## config.mk

```make
export PLATFORM = ihp-sg13g2
export DESIGN_NAME = vpu_wb_coalesce
export DESIGN_NICKNAME = d
export VERILOG_FILES = /design/src/rtl/vpu_wb_coalesce.sv
export SDC_FILE = /design/constraint.sdc
export NUM_CORES = 1
export LEC_CHECK = 0
export ABC_AREA = 1
export BUFFER_PORTS_ARGS = -buffer_cell sg13g2_buf_2
export CAP_MARGIN = 20
export CELL_PAD_IN_SITES_DETAIL_PLACEMENT = 1
export CELL_PAD_IN_SITES_GLOBAL_PLACEMENT = 1
export CORE_MARGIN = 35
export CORE_UTILIZATION = 42
export DETAILED_ROUTE_END_ITERATION = 10
export HOLD_SLACK_MARGIN = 0.12
export PLACE_DENSITY_LB_ADDON = 0.2
export SLEW_MARGIN = 20
export SYNTH_ARGS = -nofsm -noshare
export SYNTH_HDL_FRONTEND = slang
export SYNTH_SLANG_ARGS = --single-unit
```

## constraint.sdc

```tcl
create_clock -name clk_i -period 1.7 [get_ports clk_i]
set_input_delay 0.255 -clock clk_i [delete_from_list [all_inputs] [get_ports clk_i]]
set_output_delay 0.255 -clock clk_i [all_outputs]
set_load 0.03 [all_outputs]
```

## src/rtl/vpu_wb_coalesce.sv

```systemverilog
// Write-back coalescer: merges byte-enabled element beats into whole-register VRF writes.
// Optional combinational forwarding lookup is compiled in with VPU_WBC_FWD_EN.
module vpu_wb_coalesce #(
    parameter int VLEN = 64
) (
    input  logic              clk_i,
    input  logic              rst_ni,
    input  logic              in_valid_i,
    output logic              in_ready_o,
    input  logic [4:0]        in_addr_i,
    input  logic [VLEN/8-1:0] in_bweb_i,
    input  logic [VLEN-1:0]   in_data_i,
    input  logic              flush_i,
    output logic              flush_done_o,
    output logic              busy_o,
    output logic              vrf_valid_o,
    input  logic              vrf_ready_i,
    output logic [4:0]        vrf_addr_o,
    output logic [VLEN/8-1:0] vrf_bweb_o,
    output logic [VLEN-1:0]   vrf_data_o,
    input  logic [4:0]        fwd_addr_i,
    output logic              fwd_hit_o,
    output logic [VLEN/8-1:0] fwd_bweb_o,
    output logic [VLEN-1:0]   fwd_data_o,
    output logic [1:0]        state_o
);
    localparam int NB = VLEN / 8;

    typedef enum logic [1:0] {IDLE = 2'd0, MERGE = 2'd1, FLUSH = 2'd2} state_t;
    state_t state_q, state_d;

    logic            ent_v, out_v;
    logic [4:0]      ent_addr, out_addr;
    logic [NB-1:0]   ent_bweb, out_bweb;
    logic [VLEN-1:0] ent_data, out_data;

    logic            accept, beat_nz, same, evict_old, move_ent, ent_v_next;
    logic            m_v;
    logic [4:0]      m_addr;
    logic [NB-1:0]   m_bweb;
    logic [VLEN-1:0] m_data;

    // Handshake: a beat transfers on in_valid_i && in_ready_o; a VRF write on vrf_valid_o && vrf_ready_i.
    assign in_ready_o  = !out_v || vrf_ready_i;
    assign accept      = in_valid_i && in_ready_o;
    assign beat_nz     = accept && (|in_bweb_i);
    assign same        = ent_v && (ent_addr == in_addr_i);
    assign vrf_valid_o = out_v;
    assign vrf_addr_o  = out_addr;
    assign vrf_bweb_o  = out_bweb;
    assign vrf_data_o  = out_data;
    assign busy_o      = ent_v || out_v || (state_q == FLUSH);
    assign state_o     = state_q;

    // A fresh entry starts from zero so unenabled bytes never carry stale data.
    always_comb begin
        evict_old = beat_nz && ent_v && !same;
        m_v       = ent_v;
        m_addr    = ent_addr;
        m_bweb    = ent_bweb;
        m_data    = ent_data;
        if (beat_nz) begin
            m_v    = 1'b1;
            m_addr = in_addr_i;
            if (!same) begin
                m_bweb = '0;
                m_data = '0;
            end
            m_bweb = m_bweb | in_bweb_i;
            for (int b = 0; b < NB; b++) begin
                if (in_bweb_i[b]) m_data[8*b +: 8] = in_data_i[8*b +: 8];
            end
        end
    end

    // Evicting the old entry takes the output slot, so a new full entry waits a cycle.
    assign move_ent     = !evict_old && in_ready_o && m_v && ((&m_bweb) || (state_q == FLUSH));
    assign ent_v_next   = m_v && !move_ent;
    assign flush_done_o = (state_q == FLUSH) && !ent_v && !out_v && !beat_nz;

    always_comb begin
        state_d = state_q;
        case (state_q)
            IDLE, MERGE: begin
                if (flush_i)         state_d = FLUSH;
                else if (ent_v_next) state_d = MERGE;
                else                 state_d = IDLE;
            end
            FLUSH:   if (flush_done_o) state_d = IDLE;
            default: state_d = IDLE;
        endcase
    end

    always_ff @(posedge clk_i or negedge rst_ni) begin
        if (!rst_ni) begin
            state_q  <= IDLE;
            ent_v    <= 1'b0;
            ent_addr <= '0;
            ent_bweb <= '0;
            ent_data <= '0;
            out_v    <= 1'b0;
            out_addr <= '0;
            out_bweb <= '0;
            out_data <= '0;
        end else begin
            state_q  <= state_d;
            ent_v    <= ent_v_next;
            ent_addr <= m_addr;
            ent_bweb <= m_bweb;
            ent_data <= m_data;
            if (evict_old) begin
                out_v    <= 1'b1;
                out_addr <= ent_addr;
                out_bweb <= ent_bweb;
                out_data <= ent_data;
            end else if (move_ent) begin
                out_v    <= 1'b1;
                out_addr <= m_addr;
                out_bweb <= m_bweb;
                out_data <= m_data;
            end else if (vrf_ready_i) begin
                out_v <= 1'b0;
            end
        end
    end

`ifdef VPU_WBC_FWD_EN
    logic e_hit, o_hit;
    assign e_hit = ent_v && (ent_addr == fwd_addr_i);
    assign o_hit = out_v && (out_addr == fwd_addr_i);

    // The entry is younger than the output register, so its bytes win.
    always_comb begin
        fwd_hit_o  = e_hit || o_hit;
        fwd_bweb_o = (e_hit ? ent_bweb : '0) | (o_hit ? out_bweb : '0);
        fwd_data_o = '0;
        for (int b = 0; b < NB; b++) begin
            if (e_hit && ent_bweb[b])      fwd_data_o[8*b +: 8] = ent_data[8*b +: 8];
            else if (o_hit && out_bweb[b]) fwd_data_o[8*b +: 8] = out_data[8*b +: 8];
        end
    end
`else
    logic unused_fwd;
    assign unused_fwd = ^fwd_addr_i;
    assign fwd_hit_o  = 1'b0;
    assign fwd_bweb_o = '0;
    assign fwd_data_o = '0;
`endif

endmodule

```

# == After elaboration in Yosys (flattened, before gate mapping) ==
# Index checks and enable logic that the tools add are counted.
# op_classes
n_addsub,0
mul,0
div,0
n_lt_le_gt_ge,0
n_eq_ne,4
shift,0
mux,28
n_bitwise,1
reduce_logical,28
# ops
cell,count
$mux W64,4
$mux W8,13
$mux W5,3
$logic_and A1 B1 Y1,12
$or A8 B8 Y8,1
$reduce_and A8 Y1,1
$reduce_or A8 Y1,1
$logic_not A1 Y1,6
$eq A5 B5 Y1,1
$mux W1,5
$logic_or A1 B1 Y1,4
$mux W2,2
$pmux W2 S2,1
$reduce_bool A3 Y1,1
$eq A2 B1 Y1 const B,1
$eq A2 B2 Y1 const B,1
$logic_not A2 Y1,1
$ne A2 B2 Y1 const B,1
$reduce_bool A2 Y1,1
$reduce_or A2 Y1,1
# word_totals
reg_bits,158
latch_bits,0
ram_bits,0
rom_bits,0
out_inout_bits,156
elab_cells,70
memories,0

# == Longest topological paths before layout ==
# Gate-level depths: netlist of the first run.
# logic_depth
word_depth,15
ltp_mapped,21
ltp_nobuf,16

# == Least setup slack after synthesis of the first run ==
# Ideal clock, no wire load.
# synth_path
path_kind,reg2reg
from,"reg out_v, in the netlist vrf_valid_o"
to,"reg out_addr[0], in the netlist vrf_addr_o[0]"
setup_time_ps,119
arrival_ps,1538
t_required_ps,1581
slack_ps,43
path_stages_with_launch,17
path_buffers,6
synth_period_minus_slack_ps,1657
cell_sequence,dfrbpq_1 > nand2_2 > nand2_2 > nor2_2 > buf_8 > nand2_2 > buf_8 > inv_2 > a221oi_1 > nand2_2 > buf_8 > nand2_2 > buf_8 > buf_16 > buf_16 > nand2_2 > nand2_2
# synth_via
elab_chain_cells,11
word_cells_on_any_way,18
cone_classes,mux (5); reduce/logical (13)
# synth_lines
item,line_no,text
from (decl),32,"logic ent_v, out_v;"
from (signal assigned),101,out_v <= 1'b0;
from (signal assigned),112,out_v <= 1'b1;
from (signal assigned),117,out_v <= 1'b1;
$logic_not A1 Y1 *,44,assign in_ready_o = !out_v || vrf_ready_i;
$logic_or A1 B1 Y1 *,44,
named net in_ready_o,9,"output logic in_ready_o,"
"parallel branches: the longest is 9 deep, another holds $mux W8",--,
to (signal assigned),113,out_addr <= ent_addr;
to (signal assigned),118,out_addr <= m_addr;
to (decl),33,"logic [4:0] ent_addr, out_addr;"
# Mark *: on every way through the listed nets, which the timed path passes. The select of a mux whose other input is x is not followed.
# A chain may end at the register's enable or synchronous reset.

# == Worst setup path after layout of the first run ==
# layout_path
from,"reg out_v, in the netlist vrf_valid_o"
to,"reg out_bweb[1], in the netlist vrf_bweb_o[1]"
# layout_via
elab_chain_cells,11
word_cells_on_any_way,17
cone_classes,mux (4); reduce/logical (13)
# layout_lines
item,line_no,text
$logic_not A1 Y1 *,44,
$logic_or A1 B1 Y1 *,44,
"parallel branches: the longest is 9 deep, another holds $mux W8",--,
to (signal assigned),114,out_bweb <= ent_bweb;
to (signal assigned),119,out_bweb <= m_bweb;
to (decl),34,"logic [NB-1:0] ent_bweb, out_bweb;"
# Every way passes the cells marked *. The select of a mux whose other input is x is not followed.

==> results of run 1 <==
-- layout by cell type, fill, tap and decap left out --
cell | synthesis | routed
inv_4 | 1 | 1
buf_16 | 4 | 21
buf_4 | 3 | 10
nor2_2 | 14 | 14
dlygate4sd3_1 | 0 | 60
dfrbpq_1 | 158 | 156
inv_1 | 82 | 82
a21oi_1 | 11 | 11
nor2_1 | 21 | 21
tielo | 1 | 73
nand2_2 | 62 | 72
buf_1 | 89 | 109
nor2b_1 | 1 | 1
buf_2 | 8 | 180
buf_8 | 9 | 61
mux2_1 | 54 | 54
dfrbpq_2 | 0 | 2
nand2_1 | 195 | 185
nor3_1 | 2 | 2
o21ai_1 | 64 | 64
nand2b_1 | 4 | 4
inv_2 | 7 | 9
a22oi_1 | 18 | 18
nand3_1 | 81 | 81
xor2_1 | 2 | 2
a221oi_1 | 1 | 1
-- metrics by stage --
| step | TNS (ns) | setup WS [ns] | power [mW] | instance area [sq um] |
|---|---|---|---|---|
| after floorplan | 0 | 0.0432 | 9.82 | 15000 |
| after global routing | -0.725 | -0.0362 | 16.8 | 19900 |
| after CTS | 0 | 0.0497 | 15.7 | 19500 |
| final | 0 | 0.125 | 16.0 | 19900 |
| after global placement | 0 | 0.0134 | 11.4 | 17100 |
| after detailed placement | -2.26 | -0.243 | 11.6 | 17100 |
-- cell type report --
class | instances | area [sq um]
inverter | 90 | 512
clock inverter | 2 | 10.9
sequential | 158 | 7740
fill | 2175 | 13800
timing repair buffer | 392 | 4440
clock buffer | 49 | 1500
tie | 73 | 530
multi-input combinational | 530 | 5130
-- worst reg2reg max path, stage by stage, from the launching register on --
cell and delay [ns]:
dfrbpq_1 0.21, nand2_2 0.06, nand2_2 0.06, nor2_2 0.12, nand2_2 0.11, buf_8 0.10, buf_1 0.07, nor2_2 0.12
buf_8 0.11, buf_2 0.15, buf_1 0.11, mux2_1 0.17, nand2_2 0.04, nand2_1 0.04
-- cells in the mapped netlist (all sizes together) --
cell type,number
a21oi,11
a221oi,1
a22oi,18
buf,113
dfrbpq,158
inv,90
mux2,54
nand2,257
nand2b,4
nand3,81
nor2,35
nor2b,1
nor3,2
o21ai,64
tielo,1
xor2,2
-- power by group --
| group | internal (mW) | switching [mW] |
|---|---|---|
| sequential | 6.43 | 0.329 |
| combinational | 2.35 | 2.83 |
| clock | 2.79 | 1.26 |
| total | 11.6 | 4.42 |
-- logic make-up after synthesis --
logic type      synth area share
simple gates               0.220
flops                      0.534
buf+inv                    0.115
compound gates            0.0614
mux                       0.0676
xor+xnor                 0.00200
other cells             0.000500
-- worst max path at each step --
stage	endpoint	slack, ns	depth (start not counted)
global placement	vrf_data_o[1]$_DFFE_PN0P_	0.01	18
detailed placement	vrf_bweb_o[1]$_DFFE_PN0P_	-0.24	16
global route	vrf_bweb_o[6]$_DFFE_PN0P_	-0.04	17
finish	vrf_bweb_o[1]$_DFFE_PN0P_	0.12	13
floorplan	vrf_addr_o[0]$_DFFE_PN0P_	0.04	16
CTS	vrf_bweb_o[1]$_DFFE_PN0P_	0.05	13
-- sequential cells by signal, summed over array words and instances, names as in the netlist --
name and count:
vrf_data_o 64, vrf_valid_o 1, vrf_addr_o 5, vrf_bweb_o 8, ent_v 1, ent_data 64
ent_addr 5, state_o 2, ent_bweb 8
-- layer usage --
layer   share of wire  wire length, microns  global-route usage  vias up
Metal4         0.0028                   109                   0        0
Metal1              -                     -                   -     3660
Metal3           0.42                 16400               0.119       30
Metal2           0.57                 22300               0.195     3063
Metal5              0                     0                   0        -
-- repair_timing --
action,in CTS,in global routing
endpoints found under the setup margin,6,76
endpoints found under the hold margin,58,3
resized for setup,1,30
setup buffers,0,7
pin swaps,0,5
hold buffers,57,3
==> results.py, run 1 <==
metrics = {
    "outcome": {
        "status": "complete, but fails checks",
        "violations": "fanout limit",
    },
    "cts": {
        "cts_tree": "built",
        "cts-buffers-inserted": 49,
        "clk_pin_slew_ns": 0.03,
        "cts_max_level": 5,
        "cts_buffer_depth": 3,
        "clockRootBuffer": "buf_8",
        "clk_latency_ns": 0.38,
        "clock-sinks": 158,
    },
    "floorplan": {
        "fp-row-count": 48,
        "die-area_sq_um": 65500,
        "coreArea_sq_um": 33700,
        "die_y_microns": 256,
        "initial_core_util": 0.430,
        "die_w_microns": 256,
        "io_pins": 243,
        "tap-cell-count": 0,
    },
    "place": {
        "gp_congestion": 0.548,
        "dpl.cell_count": 1177,
        "dpl.hpwl_mm": 30.5,
        "io_buffers": 164,
    },
    "global_routing": {
        "grt_pass1_vias": 7593,
        "overflow": 0,
        "grt_pass1_wl_mm": 56.6,
        "grt_antenna_before_repair": 0,
        "grt.total_usage": 0.0767,
        "grt_max_degree": 17,
    },
    "worst_setup_path": {
        "rr_worst_depth": 13,
        "required_ns": 1.95,
        "rrSetupSlack_ns": 0.12,
        "critPathTopFamily": "simple AND/OR/NAND/NOR gates",
        "path_cells": "nand2_2, nand2_2, nor2_2, nand2_2, buf_8, buf_1, nor2_2, buf_8, buf_2, buf_1, mux2_1, nand2_2, nand2_1",
        "startpoint": "vrf_valid_o$_DFFE_PN0P_",
        "slowest_delay_ns": 0.21,
        "cp-start-kind": "flop",
        "endpoint_kind": "flop",
        "cp_common_cell": "nand2_2",
        "critPathKind": "flop to flop",
        "timing.rr.start": "vrf_valid_o$_DFFE_PN0P_",
        "critPathMaxFanout": 8,
        "arrival_ns": 1.83,
        "crit_buf_inv": 5,
        "cp_slowest_cell": "dfrbpq_1",
        "r2r-end": "vrf_bweb_o[1]$_DFFE_PN0P_",
    },
    "power": {
        "leakage_nw": 906,
        "power_density_nw_per_um2": 805,
        "peakVddDrop_v": 0.0128,
    },
    "logic_synthesis": {
        "yosys_warnings": 1,
        "ys_ff_latch": 158,
        "synth_area_sq_um": 14500,
        "yosysUniqueCellTypes": 24,
        "synth_top_area_share": 0.534,
        "postSynthAreaPerCell_sq_um": 16.3,
        "synth_top_area_cell": "dfrbpq_1",
        "ys_seq_area_frac": 0.534,
        "syn_inst": 892,
        "yosys-top-cells-area": "dfrbpq_1, nand2_1, mux2_1",
    },
    "sta": {
        "final-setup-viol-count": 0,
        "timing.hold.ws_ns": 0.159,
        "hold_viol_final": 0,
        "maxSlewHeadroom": 0.900,
        "period_share": 0.927,
        "finalMaxSlewViolations": 0,
        "grt_setup_unrepaired": "yes",
        "drv_fanout": 1,
        "timing.final.crit_period_ns": 1.58,
        "worst_pin_slew_ns": 0.251,
        "finalClockSkew_ns": 0.0163,
        "fmax_mhz": 635,
    },
    "layout": {
        "antenna_cells": 0,
        "stdcell_count": 1294,
        "drive_above_1_share": 0.286,
        "fin_nets": 1381,
        "area_growth_pct": 37.0,
        "final_core_util": 0.589,
    },
    "drt": {
        "vias_per_cell": 5.22,
        "drt-initial-drc-count": 314,
        "route.detailed.drc": 0,
        "postRouteAntennaNets": 0,
        "dr.pass1.iters": 4,
        "num_vias": 6753,
        "drt-wirelength-per-cell_microns": 30.0,
        "drt-total-wl_mm": 38.8,
    },
    "flow_run": {
        "maxCapViolCount": 0,
    },
    "worst_hold_path": {
        "hold_start": "in_addr_i[3]",
        "min_to": "ent_addr[3]$_DFF_PN0_",
        "hp-class": "input pin to flop",
        "whs_path_depth": 4,
    },
}
No activity file was read; power rests on OpenSTA's default activity.
==> inputs of run 2 (changes only) <==
--- a/config.mk
+++ b/config.mk
@@ -14,6 +14,7 @@
 export CORE_UTILIZATION = 42
 export DETAILED_ROUTE_END_ITERATION = 10
 export HOLD_SLACK_MARGIN = 0.12
+export MAX_ROUTING_LAYER = Metal4
 export PLACE_DENSITY_LB_ADDON = 0.2
 export SLEW_MARGIN = 20
 export SYNTH_ARGS = -nofsm -noshare
==> results.py, run 2 (synthesis gave the netlist of run 1 again) <==
metrics = {
    "drt": {
        "drt-wirelength-per-cell_microns": 30.0,
        "drt-initial-drc-count": 319,
        "dr.pass1.iters": 4,
        "postRouteAntennaNets": 0,
        "num_vias": 6771,
        "drt-total-wl_mm": 38.8,
        "route.detailed.drc": 0,
        "vias_per_cell": 5.23,
    },
    "sta": {
        "hold_viol_final": 0,
        "fmax_mhz": 641,
        "final-setup-viol-count": 0,
        "timing.final.crit_period_ns": 1.56,
        "finalClockSkew_ns": 0.0154,
        "grt_setup_unrepaired": "yes",
        "finalSetupTns_ns": 0,
        "period_share": 0.917,
        "finalMaxSlewViolations": 0,
        "drv_fanout": 1,
        "maxSlewHeadroom": 0.900,
        "worst_pin_slew_ns": 0.250,
    },
    "layout": {
        "drive_above_1_share": 0.283,
        "area_growth_pct": 36.4,
        "final_cell_mix": "nand2_1, buf_2, dfrbpq_1, buf_1, inv_1",
        "final_area_sq_um": 19800,
        "mostFrequentLayoutCell": "nand2_1",
        "fillCellCount": 2178,
        "fin_nets": 1381,
        "antenna_cells": 0,
    },
    "worst_setup_path": {
        "cp_slowest_cell": "dfrbpq_1",
        "cp-start-kind": "flop",
        "critPathTopFamily": "simple AND/OR/NAND/NOR gates",
        "path_cells": "inv_2, nand2_1, nand2_1, nor2_1, nand3_1, nand2_2, buf_8, nand2_2, nand2_2, nand2_2, nor2_2, nand2_2, nand2_2, nand2_2, nand2_2, buf_8, buf_8, nand2_1, nand2_1",
        "critPathKind": "flop to flop",
        "slowest_delay_ns": 0.20,
        "arrival_ns": 1.82,
        "endpoint_kind": "flop",
        "rrSetupSlack_ns": 0.14,
        "critPathMaxFanout": 8,
        "crit_buf_inv": 4,
        "cp_common_cell": "nand2_2",
        "required_ns": 1.96,
    },
    "power": {
        "peakVddDrop_v": 0.0128,
        "power_density_nw_per_um2": 803,
        "leakage_nw": 910,
    },
    "flow_run": {
        "maxCapViolCount": 0,
    },
    "floorplan": {
        "coreArea_sq_um": 33700,
        "die_w_microns": 256,
        "tap-cell-count": 0,
        "fp-row-count": 48,
        "io_pins": 243,
        "initial_core_util": 0.430,
        "die_y_microns": 256,
        "die-area_sq_um": 65500,
    },
    "cts": {
        "clockRootBuffer": "buf_8",
        "cts-buffers-inserted": 49,
        "clk_latency_ns": 0.38,
        "clock-sinks": 158,
        "clk_pin_slew_ns": 0.03,
        "cts_tree": "built",
        "cts_buffer_depth": 3,
        "cts_max_level": 5,
    },
    "place": {
        "placed_cell_area_sq_um": 17100,
        "dpl.hpwl_mm": 30.5,
        "gp_congestion": 0.683,
        "io_buffers": 164,
    },
    "worst_hold_path": {
        "hp-class": "input pin to flop",
    },
    "outcome": {
        "violations": "fanout limit",
        "status": "complete, but fails checks",
    },
    "global_routing": {
        "grt_pass1_vias": 7614,
        "grt.total_usage": 0.106,
        "overflow": 0,
        "grt_max_degree": 17,
        "grt_antenna_before_repair": 0,
        "grt_pass1_wl_mm": 56.7,
    },
}
-- run 2: cell count changes in the layout (fill, tap and decap cells not counted) --
cell / change
buf_16: -3
buf_8: +3
nand2_1: +4
nand2_2: -4
-- run 2: power by group --
group / internal, mW / total (mW) / switching [mW]
sequential: 6.43 / 6.76 / 0.330
combinational: 2.26 / 5.07 / 2.81
clock: 2.79 / 4.05 / 1.26
-- run 2: layout make-up --
type                       instances  area (sq um)  share of cell area
tie                               73           530              0.0268
clock buffer                      49          1500              0.0760
clock inverter                     2          10.9            0.000550
sequential                       158          7740               0.391
multi-input combinational        530          5110               0.259
inverter                          90           512              0.0259
timing repair buffer             392          4370               0.221
-- run 2: final timing paths --
| check | startpoint | endpoint | cells after the start |
|---|---|---|---|
| hold / removal | in_addr_i[3] | ent_addr[3]$_DFF_PN0_ | 4 |
| setup reg to reg | ent_addr[3]$_DFF_PN0_ | vrf_data_o[31]$_DFFE_PN0P_ | 19 |
| setup / recovery | ent_addr[3]$_DFF_PN0_ | vrf_data_o[31]$_DFFE_PN0P_ | 19 |
| min in group asynchronous | rst_ni | vrf_data_o[42]$_DFFE_PN0P_ | 2 |
| max in group asynchronous | rst_ni | ent_data[0]$_DFF_PN0_ | 3 |
| hold reg to reg | vrf_data_o[24]$_DFFE_PN0P_ | vrf_data_o[24]$_DFFE_PN0P_ | 2 |
-- run 2: timing repair --
item	in CTS	in global routing
pin swaps	0	5
hold buffers	57	3
setup buffers	0	7
resized for setup	1	23
endpoints found under the setup margin	6	76
hold endpoints to repair	58	3
-- run 2: per-layer routing --
| layer | wire length (microns) | global-route usage | part of all wire | up-vias |
|---|---|---|---|---|
| Metal1 | - | - | - | 3662 |
| Metal2 | 22200 | 0.196 | 0.57 | 3073 |
| Metal3 | 16400 | 0.119 | 0.42 | 36 |
| Metal4 | 232 | 0 | 0.0060 | 0 |
| Metal5 | 0 | - | 0 | - |
-- run 2: worst register-to-register path, delay by kind of cell, from the launching register on --
kind	cells	stage delay [ns]
AND/OR/NAND/NOR	15	0.91
flip-flops	1	0.20
buffers and inverters	4	0.35
-- run 2: through the flow --
stage / hold WS [ns] / util / setup slack [ns] / power [mW] / std cells
after global routing: 0.136 / 0.587 / -0.0361 / 16.6 / 1294
after global placement: 0.285 / 0.506 / 0.0134 / 11.4 / 1176
after CTS: 0.125 / 0.579 / 0.0497 / 15.7 / 1284
after detailed placement: 0.289 / 0.506 / -0.243 / 11.6 / 1177
final: 0.161 / 0.587 / 0.141 / 15.9 / 1294
after floorplan: 0.285 / - / 0.0432 / 9.82 / 964
==> inputs of run 3 (changes only) <==
--- a/config.mk
+++ b/config.mk
@@ -11,11 +11,12 @@
 export CELL_PAD_IN_SITES_DETAIL_PLACEMENT = 1
 export CELL_PAD_IN_SITES_GLOBAL_PLACEMENT = 1
 export CORE_MARGIN = 35
-export CORE_UTILIZATION = 42
+export CORE_UTILIZATION = 45
+export CTS_CLUSTER_SIZE = 5
 export DETAILED_ROUTE_END_ITERATION = 10
 export HOLD_SLACK_MARGIN = 0.12
 export MAX_ROUTING_LAYER = Metal4
-export PLACE_DENSITY_LB_ADDON = 0.2
+export PLACE_DENSITY = 0.87
 export SLEW_MARGIN = 20
 export SYNTH_ARGS = -nofsm -noshare
 export SYNTH_HDL_FRONTEND = slang
==> constraint.sdc (replaced) <==
create_clock -name clk_i -period 1.9 [get_ports clk_i]
set_input_delay 0.285 -clock clk_i [delete_from_list [all_inputs] [get_ports clk_i]]
set_output_delay 0.285 -clock clk_i [all_outputs]
set_load 0.03 [all_outputs]
==> results.py, run 3 (synthesis gave the netlist of run 1 again) <==
metrics = {
    "outcome": {
        "violations": "fanout limit",
        "status": "complete, but fails checks",
    },
    "worst_setup_path": {
        "critPathKind": "flop to flop",
        "rr_worst_depth": 19,
        "critPathMaxFanout": 8,
        "required_ns": 2.15,
        "rrSetupSlack_ns": 0.18,
        "arrival_ns": 1.97,
        "endpoint_kind": "flop",
        "cp-start-kind": "flop",
    },
    "cts": {
        "clock-sinks": 158,
        "cts_buffer_depth": 3,
        "clockRootBuffer": "buf_8",
        "cts_max_level": 5,
        "cts-buffers-inserted": 49,
        "clk_latency_ns": 0.37,
        "cts_tree": "built",
        "clk_pin_slew_ns": 0.03,
    },
    "worst_hold_path": {
        "hp-class": "input pin to flop",
        "whs_path_depth": 3,
    },
    "floorplan": {
        "die_w_microns": 250,
        "fp-row-count": 46,
        "io_pins": 243,
        "initial_core_util": 0.466,
        "die_y_microns": 250,
        "die-area_sq_um": 62300,
        "tap-cell-count": 0,
        "coreArea_sq_um": 31100,
    },
    "sta": {
        "timing.hold.ws_ns": 0.132,
        "finalMaxSlewViolations": 0,
        "worst_pin_slew_ns": 0.257,
        "drv_fanout": 1,
        "hold_viol_final": 0,
        "finalClockSkew_ns": 0.00929,
        "maxSlewHeadroom": 0.897,
        "timing.final.crit_period_ns": 1.72,
        "fmax_mhz": 582,
        "period_share": 0.904,
        "final-setup-viol-count": 0,
        "fin_ws_ns": 0.181,
    },
    "layout": {
        "mostFrequentLayoutCell": "nand2_1",
        "area_growth_pct": 28.6,
        "multi_input_area_sq_um": 5090,
        "final_core_util": 0.599,
        "drive_above_1_share": 0.273,
        "antenna_cells": 0,
        "fin_nets": 1314,
        "seqCellArea_sq_um": 7740,
        "final_cell_mix": "nand2_1, buf_2, dfrbpq_1, inv_1",
        "fillCellCount": 2014,
    },
    "global_routing": {
        "grt_antenna_before_repair": 0,
        "grt_pass1_vias": 7399,
        "grt_pass1_wl_mm": 58.4,
        "grt.total_usage": 0.116,
        "grt_max_degree": 17,
        "overflow": 0,
    },
    "place": {
        "dpl.hpwl_mm": 31.0,
        "dp_slack_ns": -0.0459,
        "gp_congestion": 0.684,
        "io_buffers": 164,
    },
    "drt": {
        "vias_per_cell": 5.56,
        "dr.pass1.iters": 4,
        "num_vias": 6827,
        "drt-initial-drc-count": 346,
        "drt-wirelength-per-cell_microns": 33.0,
        "route.detailed.drc": 0,
        "drt-total-wl_mm": 40.5,
        "postRouteAntennaNets": 0,
    },
    "power": {
        "p_total_mw": 13.7,
        "peakVddDrop_v": 0.0454,
        "power_density_nw_per_um2": 733,
        "leakage_nw": 798,
    },
    "flow_run": {
        "maxCapViolCount": 0,
    },
}
[run 3: cell types whose count changed in the layout (fill, tap and decap cells not counted), moves of 6 or more]
cell / delta
nand2_1: +6
buf_1: -28
dlygate4sd3_1: -18
nand2_2: -6
buf_8: -23
buf_2: +6
[run 3: stage by stage]
step                area, sq um  cells  setup TNS, ns
floorplan                 15000    964              0
global placement          16400   1129              0
detailed placement        16400   1131         -0.655
CTS                       18600   1224              0
global route              18700   1227      -0.000300
finish                    18700   1227              0
[run 3: layout make-up]
class | count | share of cell area
Clock buffer | 49 | 0.0806
Clock inverter | 2 | 0.000584
Inverter | 90 | 0.0272
Multi-Input combinational cell | 530 | 0.273
Sequential cell | 158 | 0.415
Tie cell | 73 | 0.0284
Timing Repair Buffer | 325 | 0.175
[run 3: what timing repair did]
action	4_1_cts	5_1_grt
setup buffers	0	3
gates resized for setup	0	9
hold buffers	42	0
setup endpoints to repair	0	44
hold endpoints to repair	43	0
[run 3: power by group]
group	internal [mW]	total, mW	switching (mW)
combinational	1.49	3.98	2.48
sequential	5.75	6.06	0.307
clock	2.50	3.64	1.14
[run 3: routing by layer]
metal	vias to the layer above	GRT usage	routed length (microns)	share of wire
Metal2	3204	0.225	23800	0.59
Metal5	-	-	0	0
Metal4	0	0.00249	827	0.020
Metal3	102	0.119	15900	0.39
Metal1	3521	-	-	-
[run 3: path summary, 6_finish.rpt]
kind	startpoint	endpoint
hold / removal	in_addr_i[0]	ent_addr[0]$_DFF_PN0_
hold reg to reg	vrf_bweb_o[4]$_DFFE_PN0P_	vrf_bweb_o[4]$_DFFE_PN0P_
max in group asynchronous	rst_ni	vrf_data_o[4]$_DFFE_PN0P_
setup / recovery	ent_addr[3]$_DFF_PN0_	vrf_data_o[2]$_DFFE_PN0P_
setup reg to reg	ent_addr[3]$_DFF_PN0_	vrf_data_o[2]$_DFFE_PN0P_
min in group asynchronous	rst_ni	vrf_data_o[34]$_DFFE_PN0P_
[run 3: worst max-delay path: stages, from the launching register on]
cell      delay, ns
dfrbpq_1       0.18
inv_1          0.06
nand2_1        0.04
nand2_1        0.05
nor2_1         0.06
nand3_1        0.12
nand2_2        0.08
buf_8          0.09
nand2_2        0.04
nand2_2        0.04
nand2_1        0.08
nor2_2         0.08
nand2_2        0.07
nand2_2        0.04
nand2_2        0.07
buf_4          0.13
buf_4          0.10
buf_1          0.13
nand3_1        0.07
nand2_1        0.07
